===== src/rtl/wbu_sender.sv =====
// Write-back producer: 2-entry skid buffer feeding the WBU, with outstanding tracking (optional perf counters: WBU_SENDER_PERF_EN).
// Latency: a payload accepted in cycle N is presented no earlier than cycle N+1.
// Backpressure: o_ready comes from registered state only; o_valid is held low once MAX_OUT write-backs await i_done.
module wbu_sender #(
  parameter int DATA_W  = 32,
  parameter int REG_AW  = 5,
  parameter int MAX_OUT = 1,
  parameter int CNT_W   = 2
) (
  input  logic              i_clk,
  input  logic              i_rst_n,
  input  logic              i_valid,
  output logic              o_ready,
  input  logic [REG_AW-1:0] i_rd,
  input  logic [DATA_W-1:0] i_wdata,
  input  logic              i_reg_wena,
  input  logic              i_flush,
  output logic              o_valid,
  input  logic              i_ready,
  output logic [REG_AW-1:0] o_rd,
  output logic [DATA_W-1:0] o_wdata,
  output logic              o_reg_wena,
  input  logic              i_done,
  output logic [CNT_W-1:0]  o_outstanding,
  output logic              o_idle,
  output logic [31:0]       o_stall_cnt,
  output logic [31:0]       o_full_cnt
);

  typedef enum logic [1:0] {EMPTY, ONE, TWO} state_e;

  typedef struct packed {
    logic [REG_AW-1:0] rd;
    logic [DATA_W-1:0] wdata;
    logic              wena;
  } wb_t;

  localparam logic [CNT_W-1:0] MAX_OUT_C = CNT_W'(MAX_OUT);

  state_e           state_q, state_d;
  wb_t              head_q, head_d, skid_q, skid_d, in_pl;
  logic [CNT_W-1:0] out_q, out_d;
  logic             push, pop, done_eff;

  assign in_pl    = '{rd: i_rd, wdata: i_wdata, wena: i_reg_wena};
  assign o_ready  = (state_q != TWO);
  assign o_valid  = (state_q != EMPTY) && (out_q < MAX_OUT_C);
  assign push     = i_valid && o_ready;
  assign pop      = o_valid && i_ready;
  // A done with nothing outstanding is spurious and must not wrap the counter.
  assign done_eff = i_done && (out_q != '0);

  assign o_rd          = head_q.rd;
  assign o_wdata       = head_q.wdata;
  assign o_reg_wena    = head_q.wena;
  assign o_outstanding = out_q;
  assign o_idle        = (state_q == EMPTY) && (out_q == '0);

  always_comb begin
    state_d = state_q;
    head_d  = head_q;
    skid_d  = skid_q;
    case (state_q)
      EMPTY: begin
        if (push) begin
          head_d  = in_pl;
          state_d = ONE;
        end
      end
      ONE: begin
        if (push && pop) begin
          head_d = in_pl;
        end else if (push) begin
          skid_d  = in_pl;
          state_d = TWO;
        end else if (pop) begin
          state_d = EMPTY;
        end
      end
      TWO: begin
        if (pop) begin
          head_d  = skid_q;
          state_d = ONE;
        end
      end
      default: state_d = EMPTY;
    endcase
    // Flush discards buffered entries and any same-cycle push; a pop in this cycle is still counted below.
    if (i_flush) begin
      state_d = EMPTY;
      head_d  = head_q;
      skid_d  = skid_q;
    end
  end

  always_comb begin
    out_d = out_q;
    if (pop && !done_eff) begin
      out_d = out_q + CNT_W'(1);
    end else if (!pop && done_eff) begin
      out_d = out_q - CNT_W'(1);
    end
  end

  always_ff @(posedge i_clk or negedge i_rst_n) begin
    if (!i_rst_n) begin
      state_q <= EMPTY;
      head_q  <= '0;
      skid_q  <= '0;
      out_q   <= '0;
    end else begin
      state_q <= state_d;
      head_q  <= head_d;
      skid_q  <= skid_d;
      out_q   <= out_d;
    end
  end

`ifdef WBU_SENDER_PERF_EN
  logic [31:0] stall_q, stall_d, full_q, full_d;

  always_comb begin
    stall_d = stall_q + {31'd0, (o_valid && !i_ready)};
    full_d  = full_q + {31'd0, (i_valid && !o_ready)};
  end

  always_ff @(posedge i_clk or negedge i_rst_n) begin
    if (!i_rst_n) begin
      stall_q <= '0;
      full_q  <= '0;
    end else begin
      stall_q <= stall_d;
      full_q  <= full_d;
    end
  end

  assign o_stall_cnt = stall_q;
  assign o_full_cnt  = full_q;
`else
  assign o_stall_cnt = '0;
  assign o_full_cnt  = '0;
`endif

endmodule


===== config.mk =====
export PLATFORM = asap7
export DESIGN_NAME = wbu_sender
export DESIGN_NICKNAME = d
export VERILOG_FILES = /design/src/rtl/wbu_sender.sv
export SDC_FILE = /design/constraint.sdc
export NUM_CORES = 1
export LEC_CHECK = 0
export ABC_AREA = 0
export BUFFER_PORTS_ARGS = -buffer_cell BUFx2_ASAP7_75t_R
export CAP_MARGIN = 20
export CORE_MARGIN = 1
export CORE_UTILIZATION = 50
export CORNER = BC
export DETAILED_ROUTE_END_ITERATION = 16
export GPL_TIMING_DRIVEN = 0
export MAX_ROUTING_LAYER = M5
export PLACE_DENSITY = 0.86
export SYNTH_ARGS = -nofsm -noshare
export SYNTH_HDL_FRONTEND = slang
export SYNTH_SLANG_ARGS = --single-unit

===== constraint.sdc =====
# times in ps, capacitances in fF
create_clock -name i_clk -period 210 [get_ports i_clk]
set_input_delay 21 -clock i_clk [delete_from_list [all_inputs] [get_ports i_clk]]
set_output_delay 21 -clock i_clk [all_outputs]
set_load 0.5 [all_outputs]

* Word level (Yosys, flattened, before mapping)
Cells that the tools add are included.
** Storage, ports and cells
- Register bits :: 80
- Logic and storage cells :: 55
- Input port bits :: 44
- Output and inout bits :: 107
** Cells by class
- Mux-type cells :: 13
- Bitwise gates (word level) :: 2
- $add $sub $neg :: 2
- Reduce and logical (&&, ||, !) cells :: 19
- Equality and inequality tests :: 10
- $lt $le $gt $ge :: 1
** Operators with widths (count)
- $mux 38 :: 3
- $pmux 38 s3 :: 1
- $mux 2 :: 8
- $ne 3x3->1 const B :: 3
- $logic_and 1x1->1 :: 8
- $ne 2x2->1 const B :: 4
- $reduce_and 4->1 :: 2
- $pmux 2 s3 :: 1
- $reduce_bool 2->1 :: 3
- $reduce_and 5->1 :: 1
- $logic_not 2->1 :: 2
- $ne 4x4->1 const B :: 1
- $reduce_bool 3->1 :: 1
- $add 2x1->2 const B :: 1
- $eq 2x1->1 const B :: 1
- $eq 2x2->1 const B :: 1
- $logic_not 1->1 :: 2
- $lt 2x1->1 const B :: 1
- $not 1->1 :: 2
- $sub 2x1->2 const B :: 1

* Logic depth before layout (Yosys ltp)
Gate-level depths: netlist (run 1).
- Word-level depth :: 8
- Mapped depth :: 7
- Gate-level depth less buffers :: 4

* Least setup slack after synthesis (run 1)
Ideal clock, no wire load.
- Path kind :: register to register
- Start :: register out_q[0] (netlist: o_outstanding[0])
- End :: register skid_q[10] (netlist bit)
- Setup time :: 14.6 ps
- Buffers on the path :: 3
- Data required time :: 195.4 ps
- Stages on the path, launching flop included :: 8
- Data arrival time :: 177.0 ps
- Setup slack :: 18.4 ps
- Period minus slack after synthesis :: 191.6 ps
- Cells stage by stage :: DFFASRHQNx1 AND3x1 BUFx3 OR4x1 BUFx6f BUFx12f NAND2x1 OA21x2
** Between the ends
- Cells in the longest elaborated chain, start to end :: 6
** Ends and longest elaborated chain
- start: declaration :: line 42 : logic [CNT_W-1:0] out_q, out_d;
- start signal: assignment :: line 115 : out_q <= out_d;
- $lt 2x1->1 :: line 47 : assign o_valid = (state_q != EMPTY) && (out_q < MAX_OUT_C);
- $logic_and 1x1->1 :: line 47
- $logic_and 1x1->1 :: line 49 : assign pop = o_valid && i_ready;
- $logic_and 1x1->1 :: line 71 : if (push && pop) begin
- $not 1->1 (no source line)
- $reduce_and 4->1 (no source line)
- end signal: assignment :: line 114 : skid_q <= skid_d;
- end: declaration :: line 41 : wb_t head_q, head_d, skid_q, skid_d, in_pl;
Every way passes these cells.
A chain may end at the register's enable or synchronous reset.

* Worst setup path after layout (run 1)
- Start :: register out_q[1] (netlist: o_outstanding[1])
- End :: register skid_q[11] (netlist bit)
The elaborated chain is that of the path after synthesis.

==> results by stage, run 1 <==
Outcome:
- The run finished with clean final reports.

Detailed routing:
- The post-detailed-route via-to-cell ratio is 6.250.
- The first-pass iteration count of the detailed router is 4.
- The wire length per cell after detailed routing is 1.712 µm.
- The total via count after detailed routing is 5550.
- After detailed routing, the total wire length is 1.520 mm.
- For this run, design rule violations remaining after detail routing come to 0.
- The count of nets left with antenna violations once routing finished came out at 0.
- The number of design-rule violations left by the first detailed-router iteration is 170.

Worst hold path:
- The path class of the lowest-slack min-delay path is input port to flop.

Clocking:
- The TritonCTS clock tree is done.
- TritonCTS created 9 clock buffers.
- The clock tree synthesis step divided the H-tree into 3 levels.
- The clock slew seen by the registers of the worst setup and hold paths is 17 ps.
- The buffer cell driving the clock tree root is BUFx4_ASAP7_75t_R.
- The clock passes through at most 2 buffers.
- The clock latency of the later-clocked register in the worst-skew pair is 47 ps.
- The clock sink count is 80.

Timing:
- Adding up every negative setup slack in the final design gives 0 ps.
- The worst hold slack is 1.349 ps.
- The worst-margin pin slew is 54.58 ps.
- The number of endpoints with negative hold slack in the final report is 0.
- Across the routed clock network, the largest skew measured is 2.662 ps.
- The maximum achievable frequency is 4.877 GHz.
- The shortest period the worst path allows is 205.0 ps.
- Measured against its own limit, the worst slew margin works out to 0.8294.
- The count of pins over their slew limit was 0.
- Of the available clock period, the critical path in the final layout requires 0.9764.
- The final-report setup violation count is 0.

Floorplan:
- Measured along the y axis, the die boundary spans 13.31 µm.
- The number of I/O pins is 151.
- For this configuration, the core starts out at a cell density of 0.5145.
- The floorplan has 41 rows.
- The region available for standard cell placement spans 124.3 µm².
- The die area is 177.2 µm².
- The floorplan step set the die width to 13.31 µm.

Global routing:
- The first-pass GRT wire length is 2.390 mm.
- The combined global-route utilization of all metal layers is 0.1341.
- The via count of the first global-routing pass is 5145.
- For this run the aggregate overflow at the end of global routing stands at 0.
- Entering global routing, the biggest net connects 38 pins.

Layout:
- The fraction of layout instances using a drive strength above 1 is 0.4566.
- The most common cell after layout, fill and taps aside is BUFx2_ASAP7_75t_R.
- The antenna diode count is 0.
- The layout net count is 848.
- Relative to the synthesized area, the layout overhead comes to 36.05%.
- The utilization after layout is 0.7000.
- The library cells used most frequently in the layout, excluding fill and tap cells, are BUFx2_ASAP7_75t_R, INVx1_ASAP7_75t_R, DFFASRHQNx1_ASAP7_75t_R, TIEHIx1_ASAP7_75t_R, TIELOx1_ASAP7_75t_R.
- The layout has 636 filler cells.
- The final instance count without filler cells is 888.

Worst setup path:
- STA classifies the critical path startpoint as a flop.
- The endpoint kind of the worst setup timing path is a flop.
- Traced cell by cell, the critical path runs through AND3x1, BUFx3, OR4x1, BUFx6f, BUFx12f, NAND2x1, OA21x2.
- Data arrives at the worst endpoint at 239 ps.
- Data on the critical path is required at its endpoint by 244 ps.
- Of all nets on the critical path, the largest fanout is 10.
- The path type of the worst setup path is flop to flop.
- In this design, the stage delay of the slowest critical-path cell is 51 ps.
- The critical path's slowest cell is DFFASRHQNx1_ASAP7_75t_R.

Power and ir drop:
- The maximum VDD drop is 13.81 mV.
- The analysis attributes to cell leakage a power of 0.04433 µW.
- Total power for the finished layout comes to 2465 µW.
- The total power divided by cell area is 28320 nW/µm².

Logic synthesis:
- The sequential fraction of the synthesis area is 0.4740.
- The share of Yosys cell area claimed by the top area cell type is 0.4740.
- Ranked by total cell area, the synthesized netlist is headed by DFFASRHQNx1_ASAP7_75t_R, BUFx2_ASAP7_75t_R, OA33x2_ASAP7_75t_R, OA21x2_ASAP7_75t_R, AND3x1_ASAP7_75t_R.
- The per-instance average area after synthesis is 0.1325 µm².
- For this run, the number of Yosys warnings is 1.
- The number of cells produced by synthesis is 483.
- The proportion of synthesized flip-flops having asynchronous set or reset is 1.000.
- The post-synthesis instance area is 63.98 µm².
- In this run, distinct cell masters in the synthesized netlist total 23.
- In the synthesized netlist the dominant register cell turns out to be DFFASRHQNx1_ASAP7_75t_R.
- The largest area contributor in the synthesized netlist is DFFASRHQNx1_ASAP7_75t_R.
- The synthesized design contains 80 register bits.

Placed design:
- Buffers placed on the I/O ports in this run total 86.
- The final HPWL from detailed placement is 1.085 mm.
- Counting tap cells, the placed design contains a total of 795 instances.
- At the end of routability-driven placement, the weighted congestion stood at 0.5964.

Job:
- Across the run, the number of max-cap violations was 0.
-- area by class of cell --
cell class              instances  area (µm²)  area share
plain buffers                 103       8.019     0.09213
clock buffers                  13       1.575     0.01809
inverters                      82       3.601     0.04137
multi-input cells             216       22.05      0.2533
flip-flops and latches         80       30.33      0.3484
well taps                      82       2.391     0.02747
tie cells                     144       6.299     0.07236
repair buffers                168       12.79      0.1469
-- what timing repair did --
| action | CTS | global route |
|---|---|---|
| setup buffers | 0 | 3 |
| hold buffers | 50 | 27 |
| resized for setup | 1 | 3 |
| hold endpoints to repair | 51 | 27 |
| setup endpoints to repair | 2 | 23 |
-- through the flow --
stage               cell area (µm²)  worst slack, ps
CTS                           84.72           -1.129
floorplan                     70.19            18.39
global route                  87.04         -0.01943
detailed placement            79.49            7.258
global placement              78.85            8.524
finish                        87.04            4.950
-- power breakdown --
part	switching (µW)	internal [µW]
registers	142	945
logic	426	589
clock network	180	183
-- routing by layer --
metal,vias up,GRT usage,wire (µm)
M1,2052,-,-
M3,577,0.2157,756
M5,0,0.04012,76
M7,-,-,0
M2,2814,0.2158,466
M6,0,-,0
M4,107,0.03200,221
-- cell families (layout without fill, tap and decap cells) --
group | Yosys count | after routing | share of synthesized area
buffers and inverters | 185 | 366 | 0.1809
DFF | 80 | 80 | 0.4740
AOI/OAI and AO/OA | 124 | 124 | 0.2172
other | 2 | 144 | 0.001367
and+or+nand+nor | 92 | 92 | 0.1265
-- Yosys cell counts, types with 2 or more instances --
library cell              n
AND3x1_ASAP7_75t_R       43
AND4x1_ASAP7_75t_R        2
AO21x1_ASAP7_75t_R       40
BUFx2_ASAP7_75t_R        87
BUFx3_ASAP7_75t_R        14
DFFASRHQNx1_ASAP7_75t_R  80
INVx1_ASAP7_75t_R        81
NAND2x1_ASAP7_75t_R      43
OA21x2_ASAP7_75t_R       41
OA33x2_ASAP7_75t_R       38
OR2x2_ASAP7_75t_R         2
-- worst max-delay path: cells and delay by family, from the launching register on --
family,cells,cell delay (ps)
AO/OA/AOI/OAI,1,17
buffers and inverters,3,57
flip-flops,1,51
AND/OR/NAND/NOR,3,62
-- path summary, 6_finish.rpt --
| kind | from | endpoint | slack [ps] | depth (start not counted) |
|---|---|---|---|---|
| max in group asynchronous | i_rst_n | skid_q[17] | 174 | 4 |
| min reg2reg | skid_q[17] | skid_q[17] | 48 | 2 |
| max reg2reg | o_outstanding[1] | skid_q[11] | 5 | 7 |
| min | i_wdata[29] | skid_q[30] | 1 | 3 |
| max | o_outstanding[1] | skid_q[11] | 5 | 7 |
| min in group asynchronous | i_rst_n | skid_q[24] | 9 | 4 |
-- sequential cells by signal (all words and copies together) (netlist names) --
signal,flops
o_reg_wena,1
o_outstanding,2
skid_q,38
o_rd,5
o_wdata,32
state_q,2
Note: power is estimated with default switching activity, not from simulation.
==> run 2, diff against run 1 <==
Settings changed: BUFFER_PORTS_ARGS -buffer_cell BUFx2_ASAP7_75t_R to not set, CORE_UTILIZATION 50 to 45, DONT_BUFFER_PORTS set to 1, PLACE_DENSITY 0.86 to 0.7.
==> run 2 against run 1 <==
  * Combinational power fell by 9%
  * Highest routed layer unchanged
  * Largest power group unchanged
  * Critical endpoint is now skid_q[9]
  * Die area rose by 9.4%
  * Global-route usage fell by 0.31 points
  * Clock-buffer cell count fell by 1
  * Flip-flop and latch count did not move
  * Sequential power barely moved
  * Clock power rose by 5%
==> results by stage, run 2 (synthesis results as in run 1) <==
Power and ir drop:
- The combinational fraction of design power is 0.385 (was 0.412).
- The maximum VDD drop was 8.315 mV (was 13.81 mV).
- The internal power of the cells is 1632 µW (was 1717 µW).
- The switching power total was 748.7 µW (was 747.9 µW).
- The fraction of power consumed by the clock network came to 0.160 (was 0.147).
- The leakage power total came to 0.04171 µW (was 0.04433 µW).
- The power share of the sequential group came to 0.455 (was 0.441).
- The final total power is 2381 µW (was 2465 µW).
- The switching fraction of total power is 0.3144 (was 0.3035).
- The total power divided by cell area is 28360 nW/µm² (was 28320 nW/µm²).

Clocking:
- The clock sink count is 80 (unchanged).
- The clock slew seen by the registers of the worst setup and hold paths is 19 ps (was 17 ps).
- The total CTS buffers was 9 (unchanged).
- The deepest clock path buffer count came to 2 (unchanged).
- The clock latency of the later-clocked register in the worst-skew pair is 48 ps (was 47 ps).
- The TritonCTS clock tree is done (unchanged).
- The total number of H-tree levels is 3 (unchanged).
- The buffer cell driving the clock tree root was BUFx4_ASAP7_75t_R (unchanged).

Worst setup path:
- The endpoint kind of the worst setup timing path was a flop (unchanged).
- The number of buffers and inverters on the critical path was 3 (unchanged).
- Critical path, cell by cell: AND3x1, BUFx3, OR4x1, BUFx6f, BUFx12f, NAND2x1, OA21x2 (unchanged).
- The critical path's slowest cell is DFFASRHQNx1_ASAP7_75t_R (unchanged).
- The family of cells with the greatest summed delay on the critical path is simple AND/OR/NAND/NOR gates (unchanged).
- The required time reported for the critical path endpoint came to 245 ps (was 244 ps).
- The delay of the slowest critical-path stage is 49 ps (was 51 ps).
- The critical-path maximum fanout was 10 (unchanged).
- The arrival time reported for the critical path endpoint is 241 ps (was 239 ps).
- The path type of the worst setup path is flop to flop (unchanged).
- The critical path launch point type is a flop (unchanged).

Timing:
- The worst slew margin relative to its limit is 0.6461 (was 0.8294).
- The total negative setup slack is 0 ps (unchanged).
- The worst clock skew is 2.627 ps (was 2.662 ps).
- The worst hold slack is 2.369 ps (was 1.349 ps).
- The worst-margin pin slew is 113.3 ps (was 54.58 ps).
- The maximum achievable frequency is 4.840 GHz (was 4.877 GHz).
- The count of pins over their slew limit is 0 (unchanged).
- The final period utilization was 0.9840 (was 0.9764).
- The shortest period the worst path allows came to 206.6 ps (was 205.0 ps).
- The post-route worst setup slack is 3.368 ps (was 4.950 ps).
- The number of endpoints with negative hold slack in the final report is 0 (unchanged).
- Setup repair after global routing left no endpoint under its margin.
- The final-report setup violation count is 0 (unchanged).

Layout:
- The fraction of layout instances using a drive strength above 1 is 0.4299 (was 0.4566).
- The register bank with the most flops is skid_q (unchanged).
- Highest-count cells in the layout ignoring fill and taps: BUFx2_ASAP7_75t_R, INVx1_ASAP7_75t_R, DFFASRHQNx1_ASAP7_75t_R, TIEHIx1_ASAP7_75t_R, TIELOx1_ASAP7_75t_R (unchanged).
- The area added between synthesis and finish is 31.24% (was 36.05%).
- The utilization after layout came to 0.6088 (was 0.7000).
- The layout net count is 809 (was 848).
- The most common cell after layout, fill and taps aside is BUFx2_ASAP7_75t_R (unchanged).
- The antenna diode count was 0 (unchanged).
- The flip-flop count of the largest register after layout is 38 (unchanged).

Floorplan:
- The total number of placement rows was 43 (was 41).
- The effective utilization at floorplan is 0.4638 (was 0.5145).
- The y dimension of the die came to 13.92 µm (was 13.31 µm).
- The die area is 193.9 µm² (was 177.2 µm²).
- The number of I/O pins is 151 (unchanged).
- The total core area came to 137.9 µm² (was 124.3 µm²).
- The overall die width came to 13.92 µm (was 13.31 µm).

Detailed routing:
- The total via count after detailed routing was 5349 (was 5550).
- The remaining number of nets flagged by the antenna check after routing was 0 (unchanged).
- The detailed-routed wire length on M4 is 213 µm (was 221 µm).
- The detailed-routing wirelength on M2 is 531 µm (was 466 µm).
- The final wirelength is 1.576 mm (was 1.520 mm).
- The first-pass iteration count of the detailed router came to 4 (unchanged).
- The post-detailed-route via-to-cell ratio was 6.249 (was 6.250).
- The DRC violation count after routing was 0 (unchanged).
- The wire length per cell after detailed routing came to 1.841 µm (was 1.712 µm).
- The M3 wire length is 754 µm (was 756 µm).
- The number of design-rule violations left by the first detailed-router iteration is 167 (was 170).

Global routing:
- The via count of the first global-routing pass is 5004 (was 5145).
- The first-pass GRT wire length is 2.480 mm (was 2.390 mm).
- The combined global-route utilization of all metal layers is 0.1309 (was 0.1341).
- The largest net degree at the start of global routing was 47 (was 38).
- The remaining global-route overflow is 0 (unchanged).

Job:
- The count of max-cap constraint violations is 0 (unchanged).

Placed design:
- The post-placement setup slack is 5.071 ps (was 7.258 ps).
- The final HPWL from detailed placement came to 1.050 mm (was 1.085 mm).
- The weighted congestion at the end of routability-driven global placement was 0.6022 (was 0.5964).
- The count of input and output buffers is 0 (was 86).

Outcome:
- Outcome: complete, no violations (unchanged).

Worst hold path:
- The path class of the lowest-slack min-delay path is input port to asynchronous set/reset pin (was input port to flop).
run 2: cell types whose count changed in the layout (fill, tap and decap cells not counted):
cell and delta:
BUFx16f_ASAP7_75t_R -2, BUFx2_ASAP7_75t_R -35, BUFx3_ASAP7_75t_R -3, INVx3_ASAP7_75t_R +3, INVx5_ASAP7_75t_R +1, NAND2x1_ASAP7_75t_R +1, NAND2x2_ASAP7_75t_R -1
run 2: worst min-delay path: stages:
cell and delay, ps:
BUFx2_ASAP7_75t_R 10, BUFx2_ASAP7_75t_R 12, BUFx8_ASAP7_75t_R 22
run 2: area by class of cell:
cell class                      instances  area, µm²
Tie cell                              144      6.299
Inverter                               82      3.601
Clock buffer                           12      1.400
Sequential cell                        80      30.33
Clock inverter                          4     0.3208
Timing Repair Buffer                  129      9.535
Buffer                                103      7.990
Fill cell                             778      53.96
Tap cell                               86      2.508
Multi-Input combinational cell        216      21.99
run 2: path summary, 6_finish.rpt:
check / from / end / slack [ps] / cells past startpoint
hold reg to reg: skid_q[13] / skid_q[13] / 48 / 2
setup / recovery: o_outstanding[0] / skid_q[9] / 3 / 7
max in group asynchronous: i_rst_n / skid_q[15] / 132 / 4
setup reg to reg: o_outstanding[0] / skid_q[9] / 3 / 7
min in group i_clk: i_wdata[20] / skid_q[21] / 10 / 4
hold / removal: i_rst_n / skid_q[13] / 2 / 3
run 2: timing repair:
| action | in CTS | in global routing |
|---|---|---|
| hold endpoints to repair | 160 | 0 |
| setup buffers | 0 | 2 |
| hold buffers | 127 | 0 |
| endpoints found under the setup margin | 0 | 30 |
run 2: per-stage QoR:
stage	std cells	instance area, µm²
after floorplan	625	70.19
after global placement	711	72.70
after detailed placement	711	72.70
after CTS	854	83.78
after global routing	856	83.97
final	856	83.97
run 2: power by group through the flow:
stage / clock network, µW / registers [µW] / logic [µW]
2_1_floorplan: 0 / 1090 / 737
5_1_grt: 398 / 1100 / 963
3_3_place_gp: 0 / 1100 / 798
6_report: 382 / 1080 / 917
4_1_cts: 383 / 1080 / 907
3_5_place_dp: 0 / 1100 / 811
run 2: routing by layer:
metal	vias up	part of all wire	GRT usage
M7	-	0	-
M6	0	0	-
M5	0	0.048	0.03660
M4	96	0.14	0.03344
M3	464	0.48	0.2016
M2	2812	0.34	0.2207
M1	1977	-	-
==> run 3, diff against run 2 <==
--- a/config.mk
+++ b/config.mk
@@ -7,5 +7,5 @@
 export LEC_CHECK = 0
-export ABC_AREA = 0
+export ABC_AREA = 1
 export CAP_MARGIN = 20
-export CORE_MARGIN = 1
+export CORE_MARGIN = 2
 export CORE_UTILIZATION = 45
--- a/constraint.sdc
+++ b/constraint.sdc
@@ -4,2 +4,2 @@
 set_output_delay 21 -clock i_clk [all_outputs]
-set_load 0.5 [all_outputs]
+set_load 2 [all_outputs]
==> run 3 against run 2 <==
  * The flow now finishes with violations (negative hold slack)
  * Worst setup slack improved by 1.9 ps
  * Flip-flop and latch count stayed put
  * Total power is 11% lower
  * Combinational power shrank 12%
  * Clock power shrank 6.0%
  * Global-route usage is 3.5 points lower
  * Non-clock buffer count is 3 lower
  * Synthesized cell count is 0.21% lower
  * Cell count up 0.58%
  * Hold slack worse by 3.7 ps
  * First-iteration DRC count shrank 37%
==> results by stage, run 3 <==
Timing:
- The shortest period the worst path allows is 204.8 ps (was 206.6 ps).
- The worst clock skew is 3.042 ps (was 2.627 ps).
- The number of endpoints with negative hold slack in the final report was 1 (was 0).
- The final period utilization was 0.9751 (was 0.9840).
- The maximum achievable frequency is 4.884 GHz (was 4.840 GHz).
- The worst slew margin relative to its limit is 0.6377 (was 0.6461).
- The final-report setup violation count came to 0 (unchanged).
- The worst-margin pin slew came to 115.9 ps (was 113.3 ps).
- The count of pins over their slew limit is 0 (unchanged).
- The worst hold slack was -1.377 ps (was 2.369 ps).
- RSZ-0062 raised after global routing: yes (was no).

Detailed routing:
- The remaining number of nets flagged by the antenna check after routing is 0 (unchanged).
- The total via count after detailed routing was 4928 (was 5349).
- The M3 wire length is 744 µm (was 754 µm).
- The number of design-rule violations left by the first detailed-router iteration came to 105 (was 167).
- The detailed-routing wirelength on M2 is 548 µm (was 531 µm).
- The wire length per cell after detailed routing was 1.861 µm (was 1.841 µm).
- The first-pass iteration count of the detailed router came to 3 (was 4).
- The final wirelength was 1.602 mm (was 1.576 mm).
- The post-detailed-route via-to-cell ratio was 5.724 (was 6.249).
- The DRC violation count after routing is 0 (unchanged).
- The detailed-routed wire length on M4 is 193 µm (was 213 µm).

Layout:
- The register bank with the most flops is skid_q (unchanged).
- The utilization after layout came to 0.6135 (was 0.6088).
- The layout net count is 814 (was 809).
- Highest-count cells in the layout ignoring fill and taps: BUFx2_ASAP7_75t_R, DFFASRHQNx1_ASAP7_75t_R, TIEHIx1_ASAP7_75t_R, NOR2x1_ASAP7_75t_R, OAI21x1_ASAP7_75t_R (was BUFx2_ASAP7_75t_R, INVx1_ASAP7_75t_R, DFFASRHQNx1_ASAP7_75t_R, TIEHIx1_ASAP7_75t_R, TIELOx1_ASAP7_75t_R).
- The most common cell after layout, fill and taps aside is BUFx2_ASAP7_75t_R (unchanged).
- The area added between synthesis and finish is 31.04% (was 31.24%).
- The flip-flop count of the largest register after layout is 38 (unchanged).
- The final instance count without filler cells is 861 (was 856).
- The fraction of layout instances using a drive strength above 1 was 0.3338 (was 0.4299).
- The antenna diode count came to 0 (unchanged).

Logic synthesis:
- The xor and xnor area share after synthesis was 0.002363 (was 0).
- The number of cells produced by synthesis is 482 (was 483).
- The register bit count reported by yosys is 80 (unchanged).
- The post-synthesis share of cell area spent on full adders, half adders and majority gates is 0 (unchanged).
- Largest cells by area after synthesis: DFFASRHQNx1_ASAP7_75t_R, OAI21x1_ASAP7_75t_R, NOR2x1_ASAP7_75t_R, BUFx2_ASAP7_75t_R, AOI21x1_ASAP7_75t_R (was DFFASRHQNx1_ASAP7_75t_R, BUFx2_ASAP7_75t_R, OA33x2_ASAP7_75t_R, OA21x2_ASAP7_75t_R, AND3x1_ASAP7_75t_R).
- The post-synthesis instance area was 67.88 µm² (was 63.98 µm²).
- The fraction of the mapped netlist area in compound gates was 0.2612 (was 0.2172).
- The per-instance average area after synthesis was 0.1408 µm² (was 0.1325 µm²).
- The largest area contributor in the synthesized netlist was DFFASRHQNx1_ASAP7_75t_R (unchanged).
- The cell with the most instances after synthesis is DFFASRHQNx1_ASAP7_75t_R (was BUFx2_ASAP7_75t_R).
- The sequential fraction of the synthesis area is 0.4467 (was 0.4740).
- The share of synthesized cell area in and, or, nand and nor gates is 0.1347 (was 0.1265).
- The primary flip-flop cell chosen by synthesis mapping is DFFASRHQNx1_ASAP7_75t_R (unchanged).
- Top cells by count, synth: DFFASRHQNx1_ASAP7_75t_R, NOR2x1_ASAP7_75t_R, OAI21x1_ASAP7_75t_R (was BUFx2_ASAP7_75t_R, INVx1_ASAP7_75t_R, DFFASRHQNx1_ASAP7_75t_R).
- The Yosys warning count came to 1 (unchanged).
- The proportion of synthesized flip-flops having asynchronous set or reset was 1.000 (unchanged).
- The share of Yosys cell area claimed by the top area cell type is 0.4467 (was 0.4740).
- The main combinational cell family by area after synthesis is compound AO/OA/AOI/OAI gates (unchanged).
- The post-synthesis cell type count is 25 (was 23).

Worst hold path:
- The path class of the lowest-slack min-delay path is input port to asynchronous set/reset pin (unchanged).

Power and ir drop:
- The total power divided by cell area is 23750 nW/µm² (was 28360 nW/µm²).
- The switching fraction of total power is 0.3725 (was 0.3144).
- The power share of the sequential group is 0.450 (was 0.455).
- The leakage power total was 0.04393 µW (was 0.04171 µW).
- The switching power total is 787.0 µW (was 748.7 µW).
- The fraction of power consumed by the clock network is 0.170 (was 0.160).
- The maximum VDD drop is 5.176 mV (was 8.315 mV).
- The internal power of the cells is 1326 µW (was 1632 µW).
- The final total power is 2113 µW (was 2381 µW).
- The combinational fraction of design power was 0.380 (was 0.385).

Placed design:
- The weighted congestion at the end of routability-driven global placement is 0.5817 (was 0.6022).
- The count of input and output buffers was 0 (unchanged).
- The number of cells after detailed placement was 712 (was 711).
- The final HPWL from detailed placement is 1.153 mm (was 1.050 mm).

Floorplan:
- The y dimension of the die is 16.28 µm (was 13.92 µm).
- The number of I/O pins was 151 (unchanged).
- The total number of placement rows is 44 (was 43).
- The total core area was 145.0 µm² (was 137.9 µm²).
- The die area is 265.1 µm² (was 193.9 µm²).
- The overall die width is 16.28 µm (was 13.92 µm).
- The effective utilization at floorplan is 0.4682 (was 0.4638).

Clocking:
- The clock sink count is 80 (unchanged).
- The clock latency of the later-clocked register in the worst-skew pair was 48 ps (about the same).
- The total CTS buffers is 9 (unchanged).
- The deepest clock path buffer count is 2 (unchanged).
- The TritonCTS clock tree was done (unchanged).
- The clock slew seen by the registers of the worst setup and hold paths came to 18 ps (was 19 ps).
- The buffer cell driving the clock tree root was BUFx4_ASAP7_75t_R (unchanged).
- The total number of H-tree levels is 3 (unchanged).

Worst setup path:
- The path type of the worst setup path was flop to flop (unchanged).
- The critical-path maximum fanout is 10 (unchanged).
- The required time reported for the critical path endpoint is 243 ps (was 245 ps).
- The reg2reg setup slack is 5 ps (was 3 ps).
- The endpoint kind of the worst setup timing path was a flop (unchanged).
- The critical path launch point type is a flop (unchanged).
- The arrival time reported for the critical path endpoint is 238 ps (was 241 ps).

Global routing:
- The remaining global-route overflow is 0 (unchanged).
- The combined global-route utilization of all metal layers came to 0.09591 (was 0.1309).
- The first-pass GRT wire length is 2.465 mm (was 2.480 mm).
- The via count of the first global-routing pass is 4698 (was 5004).
- The largest net degree at the start of global routing is 54 (was 47).

Job:
- The count of max-cap constraint violations is 0 (unchanged).

Outcome:
- Outcome: complete, but fails checks (was complete, no violations).
- The final reports fail on negative hold slack.
## run 3: cell types whose count changed after synthesis, moves of 36 or more
cell,before,now
OA21x2_ASAP7_75t_R,41,0
INVx1_ASAP7_75t_R,81,45
AND3x1_ASAP7_75t_R,43,0
OA33x2_ASAP7_75t_R,38,0
NAND2x1_ASAP7_75t_R,43,4
OAI21x1_ASAP7_75t_R,1,79
NOR2x1_ASAP7_75t_R,0,79
AOI21x1_ASAP7_75t_R,1,43
## run 3: critical path: stages, from the launching register on
cell and delay [ps]:
DFFASRHQNx1_ASAP7_75t_R 50, BUFx3_ASAP7_75t_R 22, NAND2x2_ASAP7_75t_R 11, NAND2x2_ASAP7_75t_R 9, OAI21x1_ASAP7_75t_R 18, NAND2x2_ASAP7_75t_R 11
OR2x6_ASAP7_75t_R 21, BUFx12f_ASAP7_75t_R 16, BUFx12f_ASAP7_75t_R 16, OAI21x1_ASAP7_75t_R 9
## run 3: metal layers
layer / track usage / vias to the layer above / share of wire
M1: - / 1898 / -
M2: 0.1511 / 2604 / 0.34
M3: 0.1414 / 330 / 0.46
M4: 0.03444 / 96 / 0.12
M5: 0.03508 / 0 / 0.072
M6: - / 0 / 0
M7: - / - / 0
## run 3: stage by stage
| stage | instance area (µm²) | setup TNS (ps) | setup slack (ps) |
|---|---|---|---|
| after detailed placement | 76.66 | -79.32 | -3.395 |
| after floorplan | 74.10 | 0 | 12.54 |
| after global routing | 88.95 | -3.465 | -0.9707 |
| after CTS | 87.70 | 0 | 1.827 |
| after global placement | 76.66 | -0.4040 | -0.2416 |
| final | 88.95 | 0 | 5.231 |
## run 3: worst paths after layout
| check | startpoint | end | depth (start not counted) |
|---|---|---|---|
| worst max-delay path | state_q[0] | o_wdata[24] | 9 |
| worst min-delay path | i_rst_n | skid_q[23] | 3 |
| worst max register to register | state_q[0] | o_wdata[24] | 9 |
| worst min register to register | skid_q[12] | skid_q[12] | 1 |
| max in group asynchronous | i_rst_n | skid_q[29] | 4 |
| min in group i_clk | i_done | o_outstanding[1] | 4 |
## run 3: final cells by class
| type | instances | area (µm²) |
|---|---|---|
| Tap cell | 88 | 2.566 |
| Multi-Input combinational cell | 258 | 27.03 |
| Sequential cell | 80 | 30.33 |
| Buffer | 93 | 8.806 |
| Clock buffer | 14 | 1.545 |
| Fill cell | 780 | 56.03 |
| Inverter | 48 | 2.158 |
| Tie cell | 144 | 6.299 |
| Timing Repair Buffer | 136 | 10.22 |
## run 3: cell families after synthesis
kind of cell | count (synthesis)
AO/OA/AOI/OAI | 162
XOR/XNOR | 1
buffers and inverters | 142
flip-flops | 80
other | 2
AND/OR/NAND/NOR | 95
## run 3: repair_timing
action / 4_1_cts / 5_1_grt
hold buffers: 126 / 0
hold endpoints to repair: 160 / 0
setup buffers: 3 / 7
setup endpoints to repair: 52 / 36
cloned: 0 / 0
pin swaps: 0 / 5
## run 3: power by group through the flow
stage	Combinational, µW	Sequential, µW	Clock, µW
floorplan	629	958	0
global placement	684	965	0
detailed placement	694	969	0
CTS	779	950	363
global route	853	960	382
finish	804	950	359
